[src/rtl/vs_atom_selector.sv]
// vs_atom_selector: per OMP iteration, scans the inner-product RAM for the largest |x| among
// columns not yet in the support, then appends the winning column to the support list/mask.
module vs_atom_selector #(
  parameter int COLUMNS           = 256,
  parameter int MAX_SUPPORT       = 64,
  parameter int CW                = 9,
  parameter int FP_DATA_BUS_WIDTH = 32
) (
  input  logic                         clock,
  input  logic                         reset,
  input  logic                         start,
  input  logic                         clear_support,
  output logic [7:0]                   read_addr,
  input  logic [FP_DATA_BUS_WIDTH-1:0] read_data,
  output logic                         done,
  output logic                         none_found,
  output logic [7:0]                   selected_index,
  output logic [FP_DATA_BUS_WIDTH-1:0] selected_value,
  output logic [CW-1:0]                support_count,
  output logic                         support_full,
  input  logic [7:0]                   support_rd_addr,
  output logic [7:0]                   support_rd_index
);
  localparam int DW = FP_DATA_BUS_WIDTH;
  localparam int IW = $clog2(COLUMNS);
  localparam int SW = MAX_SUPPORT > 1 ? $clog2(MAX_SUPPORT) : 1;
  localparam logic [7:0] LAST = 8'(COLUMNS - 1);
  typedef enum logic [1:0] {IDLE, SCAN, COMMIT, REPORT} state_t;
  state_t state, state_d;
  logic primed, best_valid;
  logic [7:0] eval_col, best_index;
  logic [DW-1:0] rd_abs, best_abs, best_value;
  logic [COLUMNS-1:0] mask;
  logic [7:0] list [MAX_SUPPORT];
  logic better, last_eval, win;
  // the most negative code has no positive twin, so its magnitude saturates
  assign rd_abs = !read_data[DW-1] ? read_data :
                  read_data == {1'b1, {(DW-1){1'b0}}} ? {1'b0, {(DW-1){1'b1}}} : -read_data;
  assign better = primed && !mask[eval_col[IW-1:0]] && (!best_valid || rd_abs > best_abs);
  assign last_eval = primed && eval_col == LAST;
  assign win = best_valid && best_abs != '0;
  assign done = state == REPORT;
  assign support_full = support_count == CW'(MAX_SUPPORT);
  assign support_rd_index = 32'(support_rd_addr) < 32'(support_count) ? list[support_rd_addr[SW-1:0]] : 8'd0;
  always_comb begin
    state_d = state;
    case (state)
      IDLE:    state_d = (start && !clear_support) ? (support_full ? COMMIT : SCAN) : IDLE;
      SCAN:    state_d = last_eval ? COMMIT : SCAN;
      COMMIT:  state_d = REPORT;
      default: state_d = IDLE;
    endcase
  end
  always_ff @(posedge clock) begin
    if (reset) begin
      state          <= IDLE;
      read_addr      <= '0;
      primed         <= 1'b0;
      eval_col       <= '0;
      best_valid     <= 1'b0;
      best_abs       <= '0;
      best_index     <= '0;
      best_value     <= '0;
      mask           <= '0;
      none_found     <= 1'b0;
      selected_index <= '0;
      selected_value <= '0;
      support_count  <= '0;
    end else begin
      state <= state_d;
      case (state)
        IDLE: begin
          if (clear_support) begin
            mask          <= '0;
            support_count <= '0;
          end else if (start) begin
            read_addr  <= '0;
            primed     <= 1'b0;
            best_valid <= 1'b0;
            best_abs   <= '0;
            none_found <= 1'b0;
          end
        end
        SCAN: begin
          // data arrives one cycle after its address, so evaluate the previous read_addr
          read_addr <= read_addr == LAST ? read_addr : read_addr + 8'd1;
          eval_col  <= read_addr;
          primed    <= 1'b1;
          if (better) begin
            best_valid <= 1'b1;
            best_abs   <= rd_abs;
            best_index <= eval_col;
            best_value <= read_data;
          end
        end
        COMMIT: begin
          if (win) begin
            mask[best_index[IW-1:0]] <= 1'b1;
            support_count            <= support_count + 1'b1;
            selected_index           <= best_index;
            selected_value           <= best_value;
            none_found               <= 1'b0;
          end else begin
            none_found <= 1'b1;
          end
        end
        default: read_addr <= '0;
      endcase
    end
  end
  always_ff @(posedge clock)
    if (state == COMMIT && win) list[support_count[SW-1:0]] <= best_index;
endmodule

[config.mk]
export PLATFORM = ihp-sg13g2
export DESIGN_NAME = vs_atom_selector
export DESIGN_NICKNAME = d
export VERILOG_FILES = /design/src/rtl/vs_atom_selector.sv
export SDC_FILE = /design/constraint.sdc
export NUM_CORES = 1
export LEC_CHECK = 0
export BUFFER_PORTS_ARGS = -buffer_cell sg13g2_buf_2
export CAP_MARGIN = 20
export CORE_ASPECT_RATIO = 2
export CORE_UTILIZATION = 56
export DETAILED_ROUTE_END_ITERATION = 10
export PLACE_DENSITY = 0.84
export SLEW_MARGIN = 20
export SYNTH_ARGS = -nofsm -noshare
export SYNTH_HDL_FRONTEND = slang
export SYNTH_SLANG_ARGS = --single-unit
[constraint.sdc]
create_clock -name clock -period 2.4 [get_ports clock]
set_input_delay 0.12 -clock clock [delete_from_list [all_inputs] [get_ports clock]]
set_output_delay 0.12 -clock clock [all_outputs]
set_load 0.005 [all_outputs]
# [Yosys cells after proc, flatten, opt, wreduce, memory -nomap -nowiden]
# Memory sizes are Yosys's and may differ from the RTL's.
# Index checks and enable logic that the tools add are counted.
[classes] addsub=3 n_lt_le_gt_ge=5 n_eq_ne=13 mux=34 n_bitwise=2 reduce_logical=22
[op_table] op="$mux W256" n=2
[op_table] op="$pmux W256 S2" n=1
[op_table] op="$or A256 B256 Y256" n=1
[op_table] op="$mux W32" n=5
[op_table] op="$pmux W32 S2" n=1
[op_table] op="$eq A32 B32 Y1 const B" n=1
[op_table] op="$gt A32 B32 Y1" n=1
[op_table] op="$mux W8" n=4
[op_table] op="$neg A32 Y32" n=1
[op_table] op="$reduce_bool A32 Y1" n=1
[op_table] op="$pmux W8 S3" n=1
[op_table] op="$lt A8 B9 Y1 const B" n=2
[op_table] op="$mux W9" n=2
[op_table] op="$pmux W9 S2" n=1
[op_table] op="$eq A8 B8 Y1 const B" n=2
[op_table] op="$ne A2 B2 Y1 const B" n=6
[op_table] op="$add A9 B1 Y9 const B" n=1
[op_table] op="$eq A9 B7 Y1 const B" n=1
[op_table] op="$lt A8 B9 Y1" n=1
[op_table] op="$reduce_and A3 Y1" n=3
[op_table] op="$add A8 B1 Y8 const B" n=1
[op_table] op="$bmux W1 S8" n=1
[op_table] op="$demux W1 S8" n=1
[op_table] op="$ge A8 B1 Y1 const B" n=1
[op_table] op="other kinds (14)" n=37
[totals] reg_bits=398 ram_bits=512 in_bits=44 word_cells=93 n_memories=1
[memory_table] name="list" words=64 word_bits=8 read_ports=1 rd_ports_with_merged_regs=0 wr=1 line_no="34" source="logic [7:0] list [MAX_SUPPORT];"

# [Logic depth before layout (Yosys ltp)]
# Gate-level depths: netlist of the first run.
[logic_depth] word_depth=8 depth_mapped=20 ltp_nobuf=11

# [Worst setup path before layout of the first run]
# Ideal clock, no wire load.
[synth_path] path_type="register -> register" start="register eval_col[0]" end="register best_abs[25]" setup_ns=0.122 arrival_time_ns=2.464 required_time_ns=2.278 slack_ns=-0.186 path_stages_with_launch=15 period_less_slack_ns=2.586 cell_sequence="dfrbpq_1 > buf_1 > buf_1 > buf_1 > mux4_1 > mux4_1 > mux4_1 > nor2b_1 > or4_2 > or2_2 > buf_16 > o21ai_1 > buf_8 > buf_16 > o21ai_1"
[synth_between] elab_chain_len=7
[synth_lines] item="start, declared" line_no="31" source="logic [7:0] eval_col, best_index;"
[synth_lines] item="start signal, assigned" line_no="87" source="eval_col <= read_addr;"
[synth_lines] item="$bmux W1 S8" line_no="39" source="assign better = primed && !mask[eval_col[IW-1:0]] && (!best_valid || rd_abs > best_abs);"
[synth_lines] item="$mux W1 (not written as such)" line_no="39"
[synth_lines] item="$logic_not A1 Y1" line_no="39"
[synth_lines] item="$logic_and A1 B1 Y1 (2 in series)" line_no="39"
[synth_lines] item="$ne A2 B2 Y1 (no line)"
[synth_lines] item="$reduce_and A4 Y1 (no line)"
[synth_lines] item="end signal, assigned" line_no="91" source="best_abs <= rd_abs;"
[synth_lines] item="end, declared" line_no="32" source="logic [DW-1:0] rd_abs, best_abs, best_value;"
# Every way passes these cells. The select of a mux whose other input is x is not followed.
# A chain may end at the register's enable or synchronous reset.

# [Worst setup path in the final report of the first run]
[layout_path] start="register eval_col[0]" end="register best_abs[15]"
# Same word-level chain as after synthesis.

==> results_tabular.tex, run 1 <==
\begin{tabular}{lr}
\hline
Metric & Value \\
\hline
\multicolumn{2}{l}{\textbf{Finish}} \\
Register cell area after layout & around 0.045 mm² \\
Final Cell Area & approximately 0.1 mm² \\
Most common library cell in the layout ignoring fill and taps & sg13g2\_tiehi \\
Layout overhead on the synthesized area & 20.7\% \\
Layout Utilization & approximately two thirds \\
Area of combinational cells with multiple inputs & between 0.03 and 0.04 mm² \\
Fill cells & roughly 6k \\
Antenna cells & 0 \\
Fraction of layout instances using a drive strength above 1 & about a tenth \\
Count of nets after finishing & around 5.3k \\
Most frequent cells in the layout & sg13g2\_tiehi (909), sg13g2\_dfrbpq\_1 (905), sg13g2\_mux2\_1 (539) \\
\multicolumn{2}{l}{\textbf{Global routing}} \\
Maximum number of pins on one net before global-route repair & 17 \\
Antenna violations before repair & 0 \\
Overflow left after global routing & 0 \\
GRT Util Overall & between 10\% and 20\% \\
Via count of the first global-routing pass & between 30k and 40k \\
Wire length of the first global-routing pass & around 280 mm \\
\multicolumn{2}{l}{\textbf{Floorplan}} \\
Number of placement rows & 144 \\
IO Pins & 112 \\
Die outline area & roughly 0.18 mm² \\
Initial standard-cell utilization of the core & between 50\% and 60\% \\
Number of tap cells inserted & 0 \\
Width of the die & 308 µm \\
Vertical die dimension & between 500 and 600 µm \\
Area of the core & between 0.1 and 0.15 mm² \\
\multicolumn{2}{l}{\textbf{Setup path}} \\
WS Path Type & register to register \\
Top fanout value on the critical path & 7 \\
CP Data Arrival Time & around 2800 ps \\
Type of element capturing the critical path & register \\
Worst path required time & 2670 ps \\
Type of element launching the critical path & register \\
\multicolumn{2}{l}{\textbf{Timing}} \\
Worst slew pin tran & around 700 ps \\
Post-layout worst setup margin & -78.9 ps \\
RSZ-0062 raised after global routing & true \\
Hold violation total from the final report & 0 \\
Layout Skew & roughly 27 ps \\
Final period util & 103\% \\
Final setup violating endpoints & 43 \\
Fmax achieved & 403 MHz \\
Remaining max-slew budget at the tightest pin & a little under three quarters \\
Post-route worst hold slack & 58.4 ps \\
Final setup TNS & -1270 ps \\
Number of pins exceeding their max-slew limit in the final report & 0 \\
Number of max-fanout violations in the final report & 1 \\
Post-layout min period & 2480 ps \\
\multicolumn{2}{l}{\textbf{Yosys}} \\
Flip-flop and latch count after synthesis & slightly above 900 \\
Mean post-synth cell area & roughly 21 µm² \\
Combinational family with the most area after synthesis & multiplexers \\
Share of synthesized area spent on multiplexers & between 20 and 25\% \\
Post-synth top area cell & sg13g2\_dfrbpq\_1 \\
Area share of and/or/nand/nor cells after synthesis & about a tenth \\
Yosys Warn Count & 1 \\
Primary FF master, synth & sg13g2\_dfrbpq\_1 \\
Synth Instances & between 3k and 4k \\
Number of distinct library cells after synthesis & 43 \\
Share of synthesized area occupied by flip-flops and latches & 53.2\% \\
Area fraction in compound gates after synthesis & just under 7\% \\
Portion of synthesized cell area occupied by the leading cell type & a little over half \\
Post-synthesis share of cell area spent on xor and xnor gates & 0.416\% \\
Dominant cells by area after synthesis & sg13g2\_dfrbpq\_1 (53\%), sg13g2\_mux2\_1 (12\%), sg13g2\_mux4\_1 (11\%) \\
Mapped cell area & 0.0837 mm² \\
\multicolumn{2}{l}{\textbf{Place}} \\
Gpl congestion & 0.528 \\
Post-DP HPWL & 137 mm \\
Number of I/O port buffers & between 100 and 150 \\
Placed cell area & approximately 0.092 mm² \\
\multicolumn{2}{l}{\textbf{Routing}} \\
Total vias in the final route & around 36k \\
Routed len/inst & between 30 and 40 µm \\
Total Routed Length & approximately 190 mm \\
Number of optimization iterations in the first detailed-route pass & 5 \\
Iter 0 DRT Violations & roughly 3.2k \\
Final antenna-violating net count & 0 \\
Routed vias/inst & around 6.7 \\
Drc violations & 0 \\
\multicolumn{2}{l}{\textbf{CTS}} \\
Clock Sink Count & 909 \\
Deepest level of the CTS H-tree & 5 \\
CTS buffer count & approximately 160 \\
Clk root buf & sg13g2\_buf\_16 \\
Post-CTS clock slew at the launch and capture registers of the worst setup and hold paths & roughly 20 ps \\
Clock latency at the later pin of the worst-skew pair & $\sim$410 ps \\
Maximum count of clock buffers along a single path & 4 \\
TritonCTS clock tree & done \\
\multicolumn{2}{l}{\textbf{Pwr}} \\
Peak supply drop & about 7 mV \\
Leakage power summed over all cells & $\sim$3800 nW \\
Power density of the placed cells & 371 mW/mm² \\
\multicolumn{2}{l}{\textbf{Flow run}} \\
Number of violations of the max-capacitance limit & 0 \\
\multicolumn{2}{l}{\textbf{Outcome}} \\
Result of the run & finished, violations left \\
Failing checks & max-fanout violations, negative setup slack \\
\multicolumn{2}{l}{\textbf{Worst hold path}} \\
Worst hold path class & input port to register \\
\hline
\end{tabular}
[synth_stat cells, drive strengths merged (16+ instances only)]
| cell type | number |
|---|---|
| nor3 | 48 |
| nand2b | 40 |
| mux4 | 235 |
| a21oi | 372 |
| nand3 | 45 |
| and2 | 57 |
| nor2 | 418 |
| or2 | 18 |
| buf | 492 |
| nor4 | 37 |
| nand2 | 197 |
| a221oi | 27 |
| nand3b | 16 |
| xnor2 | 16 |
| or4 | 17 |
| inv | 76 |
| mux2 | 542 |
| o21ai | 196 |
| nand4 | 36 |
| nor2b | 61 |
| dfrbpq | 909 |
[final timing paths]
check | slack (ps) | depth (start not counted) | end | start
min reg2reg | 280 | 2 | mask[28] | mask[28]
max | -80 | 16 | best_abs[15] | eval_col[0]
max reg2reg | -80 | 16 | best_abs[15] | eval_col[0]
min | 60 | 4 | best_value[2] | read_data[2]
[power by group]
part	switching, mW	internal [mW]
clock	4.98	10.8
combinational	0.686	0.536
sequential	0.0127	20.6
total	5.68	31.8
[metrics by stage]
stage          cells  power [mW]  setup WS, ps
6_report        5318        37.5         -78.9
5_1_grt         5318        38.2          -244
4_1_cts         5307        37.4         -81.5
3_5_place_dp    5120        21.9          -310
3_3_place_gp    5120        21.8          -213
2_1_floorplan   4813        21.7         -11.7
[worst max-delay path, stage by stage, from the launching register on]
cell and delay [ps]:
sg13g2_dfrbpq_2 250, sg13g2_buf_8 110, sg13g2_buf_16 80, sg13g2_buf_8 70
sg13g2_mux4_1 260, sg13g2_mux2_1 160, sg13g2_nor3_2 120, sg13g2_nor2_1 80
sg13g2_o21ai_1 50, sg13g2_and2_1 130, sg13g2_a221oi_1 90, sg13g2_or4_2 270
sg13g2_or2_2 200, sg13g2_o21ai_1 210, sg13g2_buf_1 120, sg13g2_buf_2 90
sg13g2_o21ai_1 60
[routing by layer]
| layer | track usage, % | routed length [µm] | vias up |
|---|---|---|---|
| Metal5 | 0 | 118 | - |
| Metal4 | 2.64 | 22100 | 14 |
| Metal3 | 15.7 | 62600 | 2107 |
| Metal2 | 37.5 | 105000 | 17099 |
| Metal1 | - | - | 16635 |
[flip-flops by register name, indices dropped and copies added (netlist names)]
signal,count
best_abs,31
best_index,8
best_valid,1
best_value,32
eval_col,8
list,512
mask,256
none_found,1
primed,1
read_addr,8
selected_index,8
selected_value,32
state,2
support_count,9
[timing repair]
action | CTS | global route
setup buffers | 5 | 12
resized for setup | 25 | 53
hold buffers | 4 | 0
pin swaps | 7 | 24
hold endpoints to repair | 5 | 0
setup endpoints to repair | 88 | 332
[cell type report]
cell class                 count  share of cell area, %
tie                          909                   6.53
inverter                      76                  0.436
clock buffer                 178                   7.97
multi-input combinational   2427                   33.3
sequential                   909                   44.1
timing repair buffer         819                   7.74
[cell families after synthesis]
family / after synthesis
mux: 777
flops: 909
xor+xnor: 24
buf+inv: 568
compound gates: 617
other cells: 1
simple gates: 1009
(Power assumes the default switching activity.)
==> inputs of run 2 (changes only) <==
Settings changed: CELL_PAD_IN_SITES_DETAIL_PLACEMENT from default to 0, CELL_PAD_IN_SITES_GLOBAL_PLACEMENT from default to 1, CORE_ASPECT_RATIO 2 to 1.75, CORE_UTILIZATION 56 to 57, PLACE_DENSITY 0.84 to 0.93.
Clock period 2.4 ns to 3.1 ns, I/O delays scaled along.
==> run 2 against run 1 <==
Against the previous run:
- register-to-register slack better by 370 ps
- cell count is 4.4% lower
- via count decreased by 7.3%
- utilization is 0.64 points lower
- critical path depth is 1 higher
- count of clock-buffer cells in the layout did not move
- the run ends with max-fanout violations unresolved
- cell area decreased by 3.0%
- highest routed layer unchanged
- first-iteration DRC count is 21% lower
- wire length decreased by 9.7%
- critical path type is now input port to register
- non-clock buffer count shrank 233
- sequential cell count unchanged
- setup slack better by 190 ps
==> results_tabular.tex, run 2 (synthesis gave the netlist of run 1 again) <==
\begin{tabular}{lr}
\hline
Metric & Value \\
\hline
\multicolumn{2}{l}{\textbf{Finish}} \\
Max reg flops & 512 (unchanged) \\
Count of nets after finishing & 5116 (-4.4\%) \\
Layout Utilization & 67.3\% (-0.64 points) \\
Antenna cells & 0 (unchanged) \\
Most frequent cells in the layout & sg13g2\_dfrbpq\_1 (909), sg13g2\_tiehi (909), sg13g2\_mux2\_1 (541) \\
Fill cells & 6395 (+4.6\%) \\
Layout overhead on the synthesized area & 17.0\% \\
Fraction of layout instances using a drive strength above 1 & 7.45\% (-3.1 points) \\
\multicolumn{2}{l}{\textbf{Setup path}} \\
WS Path Type & input port to register \\
CP Data Arrival Time & 3260 ps (+510 ps) \\
Worst path required time & 3380 ps (+710 ps) \\
Type of element capturing the critical path & register \\
Type of element launching the critical path & input port \\
Top fanout value on the critical path & 8 (+1) \\
\multicolumn{2}{l}{\textbf{Worst hold path}} \\
Worst hold path class & input port to register \\
\multicolumn{2}{l}{\textbf{Timing}} \\
RSZ-0062 raised after global routing & false \\
Layout Skew & 22.7 ps (-4.47 ps) \\
Post-layout worst setup margin & 114 ps (+192 ps) \\
Number of max-fanout violations in the final report & 1 (unchanged) \\
Remaining max-slew budget at the tightest pin & 70.6\% (-0.98 points) \\
Final period util & between 90\% and 100\% \\
Post-layout min period & between 2000 and 3000 ps \\
Number of pins exceeding their max-slew limit in the final report & 0 (unchanged) \\
Worst slew pin tran & 736 ps (+24.7 ps) \\
Final setup violating endpoints & 0 (-100\%) \\
Fmax achieved & between 300 and 400 MHz \\
Final setup TNS & 0 ps (+1270 ps) \\
Hold violation total from the final report & 0 (unchanged) \\
\multicolumn{2}{l}{\textbf{Global routing}} \\
Overflow left after global routing & 0 (unchanged) \\
Antenna violations before repair & 0 (unchanged) \\
GRT Util Overall & 12.5\% (-0.95 points) \\
Wire length of the first global-routing pass & 255 mm (-8.0\%) \\
Maximum number of pins on one net before global-route repair & 17 (unchanged) \\
Via count of the first global-routing pass & 33.0k (-4.5\%) \\
\multicolumn{2}{l}{\textbf{Routing}} \\
Total Routed Length & 171 mm (-9.7\%) \\
Total vias in the final route & 33.2k (-7.3\%) \\
Routed vias/inst & 6.54 (-3.1\%) \\
Number of optimization iterations in the first detailed-route pass & 5 (unchanged) \\
Final antenna-violating net count & 0 (unchanged) \\
Iter 0 DRT Violations & 2537 (-21\%) \\
Drc violations & 0 (unchanged) \\
Routed len/inst & 33.6 µm (-5.6\%) \\
\multicolumn{2}{l}{\textbf{CTS}} \\
Maximum count of clock buffers along a single path & 4 (unchanged) \\
Clock latency at the later pin of the worst-skew pair & 410 ps (about the same) \\
Clk root buf & sg13g2\_buf\_16 \\
TritonCTS clock tree & done \\
Deepest level of the CTS H-tree & 5 (unchanged) \\
Post-CTS clock slew at the launch and capture registers of the worst setup and hold paths & 20 ps (about the same) \\
CTS buffer count & 163 (unchanged) \\
Clock Sink Count & 909 (unchanged) \\
\multicolumn{2}{l}{\textbf{Floorplan}} \\
Vertical die dimension & 542 µm (-6.8\%) \\
Number of placement rows & 133 (-7.6\%) \\
Area of the core & 0.146 mm² (-2.1\%) \\
IO Pins & 112 (unchanged) \\
Initial standard-cell utilization of the core & 57.5\% (+1.2 points) \\
Number of tap cells inserted & 0 (unchanged) \\
Width of the die & 325 µm (+5.3\%) \\
Die outline area & 0.176 mm² (-1.9\%) \\
\multicolumn{2}{l}{\textbf{Pwr}} \\
Pwr Total & 28.9 mW (-23\%) \\
Peak supply drop & 5.94 mV (-15\%) \\
Power density of the placed cells & 295 mW/mm² (-20\%) \\
Leakage power summed over all cells & 3620 nW (-3.7\%) \\
\multicolumn{2}{l}{\textbf{Place}} \\
Post-DP HPWL & 128 mm (-6.2\%) \\
Gpl congestion & 0.530 (+0.25\%) \\
Number of I/O port buffers & 111 (unchanged) \\
Worst setup slack after placement & 154 ps (+464 ps) \\
\multicolumn{2}{l}{\textbf{Outcome}} \\
Result of the run & finished, violations left \\
Failing checks & max-fanout violations \\
\multicolumn{2}{l}{\textbf{Flow run}} \\
Number of violations of the max-capacitance limit & 0 (unchanged) \\
\hline
\end{tabular}
==> run 2: worst max-delay path: stages <==
cell                  delay [ps]
sg13g2_dlygate4sd3_1         370
sg13g2_buf_2                 130
sg13g2_or4_1                 290
sg13g2_or4_1                 320
sg13g2_buf_1                 170
sg13g2_o21ai_1               150
sg13g2_nand3_1               130
sg13g2_a221oi_1              180
sg13g2_and4_1                240
sg13g2_nand4_1               170
sg13g2_a221oi_1              200
sg13g2_a221oi_1              130
sg13g2_buf_2                 130
sg13g2_buf_1                 140
sg13g2_buf_1                 180
sg13g2_o21ai_1               130
sg13g2_o21ai_1                60
==> run 2: final cells by class <==
cell class	instances	area [µm²]	area share [%]
clock buffers	178	8050	8.22
inverters	76	437	0.446
multi-input cells	2427	33500	34.2
flip-flops and latches	909	44500	45.4
tie cells	909	6600	6.73
repair buffers	586	4850	4.95
==> run 2: timing repair <==
| item | CTS | global route |
|---|---|---|
| gates resized for setup | 0 | 3 |
| setup buffers | 0 | 0 |
| endpoints found under the setup margin | 0 | 7 |
| hold endpoints to repair | 19 | 0 |
| hold buffers | 19 | 0 |
==> run 2: routing by layer <==
metal   GRT usage, %  vias to the layer above  wire length, µm
Metal1             -                    16148                -
Metal2          34.8                    15826            97300
Metal3          16.1                     1256            62400
Metal4         0.963                        8            11200
Metal5             0                        -               49
==> run 2: power by group <==
group	internal [mW]	switching (mW)	total, mW
registers	15.9	0.00823	15.9
clock network	8.32	3.81	12.1
logic	0.381	0.497	0.879
total	24.6	4.31	28.9
==> run 2: metrics by stage <==
| stage | instance area (µm²) | hold WS [ps] | std cells |
|---|---|---|---|
| 2_1_floorplan | 90300 | 261 | 4813 |
| 4_1_cts | 98000 | 5.25 | 5085 |
| 6_report | 98000 | 73.9 | 5085 |
| 3_5_place_dp | 89600 | 273 | 4888 |
| 5_1_grt | 98000 | 15.5 | 5085 |
| 3_3_place_gp | 89600 | 270 | 4888 |
==> run 2: path summary, 6_finish.rpt <==
| check | start | to | slack, ps | depth (start not counted) |
|---|---|---|---|---|
| setup / recovery | read_data[9] | best_value[24] | 110 | 17 |
| hold reg to reg | mask[192] | mask[192] | 280 | 2 |
| setup reg to reg | eval_col[2] | best_index[1] | 290 | 13 |
| hold / removal | read_data[28] | best_value[28] | 70 | 3 |
==> inputs of run 3 (changes only) <==
Settings changed: CORE_MARGIN from default to 24, SKIP_CTS_REPAIR_TIMING from default to 1.
==> run 3 against run 2 <==
Against the previous run:
- the run still ends with max-fanout violations unresolved
- first-iteration DRC count decreased by 7.9%
- maximum frequency down 0.29%
- hold slack worse by 31 ps
- clock power is essentially flat
- cell area is essentially flat
- combinational power about the same
- sequential cell count is the same
- register-to-register slack worse by 20 ps
- total power hardly changed
- via count barely moved
- non-clock buffer count increased by 20
- sequential power about the same
==> results_tabular.tex, run 3 (synthesis gave the netlist of run 1 again) <==
\begin{tabular}{lr}
\hline
Metric & Value \\
\hline
\multicolumn{2}{l}{\textbf{Pwr}} \\
Power density of the placed cells & 295 mW/mm² (-0.13\%) \\
Power Internal & 24.6 mW (about the same) \\
Switching power share of the total & 14.9\% (-0.052 points) \\
Peak supply drop & 5.78 mV (-2.6\%) \\
Net switching component of the power & 4.30 mW (-0.43\%) \\
Seq pwr share & 55.1\% (about the same) \\
Gate power share & 3.0\% (about the same) \\
Power share of the clock group & 41.9\% (about the same) \\
Leakage power summed over all cells & 3620 nW (about the same) \\
\multicolumn{2}{l}{\textbf{CTS}} \\
Clock Sink Count & 909 (unchanged) \\
TritonCTS clock tree & done \\
Maximum count of clock buffers along a single path & 4 (unchanged) \\
Clk root buf & sg13g2\_buf\_16 \\
Post-CTS clock slew at the launch and capture registers of the worst setup and hold paths & 20 ps (about the same) \\
Clock latency at the later pin of the worst-skew pair & 410 ps (about the same) \\
Deepest level of the CTS H-tree & 5 (unchanged) \\
CTS buffer count & 163 (unchanged) \\
\multicolumn{2}{l}{\textbf{Floorplan}} \\
Initial standard-cell utilization of the core & 57.5\% (unchanged) \\
Vertical die dimension & 555 µm (+2.4\%) \\
Number of placement rows & 133 (unchanged) \\
IO Pins & 112 (unchanged) \\
Area of the core & 0.146 mm² (unchanged) \\
Die outline area & 0.187 mm² (+6.5\%) \\
Width of the die & 338 µm (+4.0\%) \\
Number of tap cells inserted & 0 (unchanged) \\
\multicolumn{2}{l}{\textbf{Setup path}} \\
Type of element capturing the critical path & register \\
Top fanout value on the critical path & 8 (unchanged) \\
Worst flop-to-flop path endpoint & best\_value[3] \\
Setup slack, reg-to-reg & 270 ps (-20 ps) \\
Number of cell instances on the worst register-to-register path & 13 (unchanged) \\
Type of element launching the critical path & input port \\
WS Path Type & input port to register \\
Startpoint of the worst-slack reg-to-reg timing path & eval\_col[0] \\
Worst path required time & 3360 ps (-20 ps) \\
Library cell contributing the largest single delay on the critical path & sg13g2\_dlygate4sd3\_1 \\
Cell repeated most along the worst path & sg13g2\_nand4\_1 \\
Peak per-stage delay on the critical path & 370 ps (about the same) \\
Critical path cell sequence & dlygate4sd3\_1 > buf\_2 > or4\_2 > nor4\_2 > a21o\_1 > nand4\_1 > nor4\_1 > nor2b\_2 > nand4\_1 > a21oi\_1 > a221oi\_1 > nand2b\_1 > buf\_4 > buf\_1 > o21ai\_1 \\
CP Data Arrival Time & 3260 ps (about the same) \\
\multicolumn{2}{l}{\textbf{Finish}} \\
Layout Utilization & 67.4\% (about the same) \\
Count of nets after finishing & 5136 (+0.39\%) \\
Fraction of layout instances using a drive strength above 1 & 7.13\% (-0.32 points) \\
Layout overhead on the synthesized area & 17.1\% (about the same) \\
Most frequent cells in the layout & sg13g2\_dfrbpq\_1 (909), sg13g2\_tiehi (909), sg13g2\_mux2\_1 (541) \\
Antenna cells & 0 (unchanged) \\
Register cell area after layout & 0.0445 mm² (unchanged) \\
Fill cells & 6389 (-0.094\%) \\
Area of combinational cells with multiple inputs & 0.0335 mm² (about the same) \\
Max reg flops & 512 (unchanged) \\
\multicolumn{2}{l}{\textbf{Routing}} \\
Total Routed Length & 172 mm (+0.41\%) \\
Iter 0 DRT Violations & 2337 (-7.9\%) \\
Drc violations & 0 (unchanged) \\
Final antenna-violating net count & 0 (unchanged) \\
Number of optimization iterations in the first detailed-route pass & 5 (unchanged) \\
Routed vias/inst & 6.51 (-0.44\%) \\
Routed len/inst & 33.6 µm (about the same) \\
Total vias in the final route & 33.2k (-0.045\%) \\
\multicolumn{2}{l}{\textbf{Flow run}} \\
Number of violations of the max-capacitance limit & 0 (unchanged) \\
\multicolumn{2}{l}{\textbf{Worst hold path}} \\
Worst hold path class & input port to register \\
Launch instance of the worst min-delay path & read\_data[26] \\
WHS Path Cells & 3 (unchanged) \\
WHS Endpoint & best\_value[26] \\
\multicolumn{2}{l}{\textbf{Timing}} \\
Post-route worst hold slack & 42.9 ps (-31.0 ps) \\
Post-layout min period & 2990 ps (+8.56 ps) \\
Number of pins exceeding their max-slew limit in the final report & 0 (unchanged) \\
Remaining max-slew budget at the tightest pin & 70.2\% (-0.42 points) \\
Final setup violating endpoints & 0 (unchanged) \\
Hold violation total from the final report & 0 (unchanged) \\
Fmax achieved & 334 MHz (-0.29\%) \\
Final setup TNS & 0 ps (unchanged) \\
Number of max-fanout violations in the final report & 1 (unchanged) \\
Layout Skew & 19.7 ps (-3.03 ps) \\
Worst slew pin tran & 747 ps (+10.4 ps) \\
RSZ-0062 raised after global routing & false \\
Final period util & 96.6\% (+0.28 points) \\
\multicolumn{2}{l}{\textbf{Outcome}} \\
Result of the run & finished, violations left \\
Failing checks & max-fanout violations \\
\multicolumn{2}{l}{\textbf{Place}} \\
Gpl congestion & 0.518 (-2.2\%) \\
Post-DP HPWL & 130 mm (+1.6\%) \\
Number of I/O port buffers & 111 (unchanged) \\
\multicolumn{2}{l}{\textbf{Global routing}} \\
Wire length of the first global-routing pass & 256 mm (+0.53\%) \\
Overflow left after global routing & 0 (unchanged) \\
Maximum number of pins on one net before global-route repair & 17 (unchanged) \\
Via count of the first global-routing pass & 33.1k (+0.47\%) \\
GRT Util Overall & 11.8\% (-0.69 points) \\
Antenna violations before repair & 1 (+1) \\
\hline
\end{tabular}
run 3: area by class of cell:
cell class,count,area share [%]
multi-input cells,2427,34.2
clock buffers,178,8.21
inverters,76,0.446
repair buffers,606,5.01
tie cells,909,6.73
flip-flops and latches,909,45.4
run 3: how the worst max path moves through the flow:
stage                   from        endpoint  slack (ps)  cells after the start
5_1_grt        read_data[19]   best_index[1]           6                     15
3_3_place_gp   read_data[12]   best_index[4]          60                     16
2_1_floorplan    eval_col[0]    best_abs[25]         510                     14
4_1_cts          eval_col[0]  best_value[24]         270                     13
3_5_place_dp   read_data[12]   best_value[3]          -8                     16
6_report       read_data[19]   best_value[3]         110                     15
run 3: stage by stage:
stage | total power, mW | cells | area, µm² | setup WS, ps
after floorplan | 16.8 | 4813 | 90300 | 514
after global placement | 16.9 | 4914 | 89800 | 60.4
after detailed placement | 16.9 | 4914 | 89800 | -7.69
after CTS | 28.9 | 5092 | 97800 | 274
after global routing | 29.4 | 5105 | 98000 | 6.41
final | 28.9 | 5105 | 98000 | 105
run 3: per-layer routing:
metal   up-vias  share of wire (%)  global-route usage [%]  wire, µm
Metal1    16222                  -                       -         -
Metal2    15713                 56                    32.0     95800
Metal3     1265                 37                    15.5     63500
Metal4       23                7.1                    1.12     12200
Metal5        -               0.17                  0.0422       290
run 3: worst max-delay path, delay by kind of cell:
family,cells,cell delay [ps]
compound gates,4,670
buf+inv,4,760
simple gates,7,1680
run 3: power by group through the flow:
stage | clock (mW) | sequential, mW | combinational, mW
finish | 12.1 | 15.9 | 0.876
global route | 12.6 | 15.9 | 0.942
CTS | 12.1 | 15.9 | 0.831
detailed placement | 0 | 16.0 | 0.826
global placement | 0 | 16.0 | 0.824
floorplan | 0 | 16.0 | 0.730
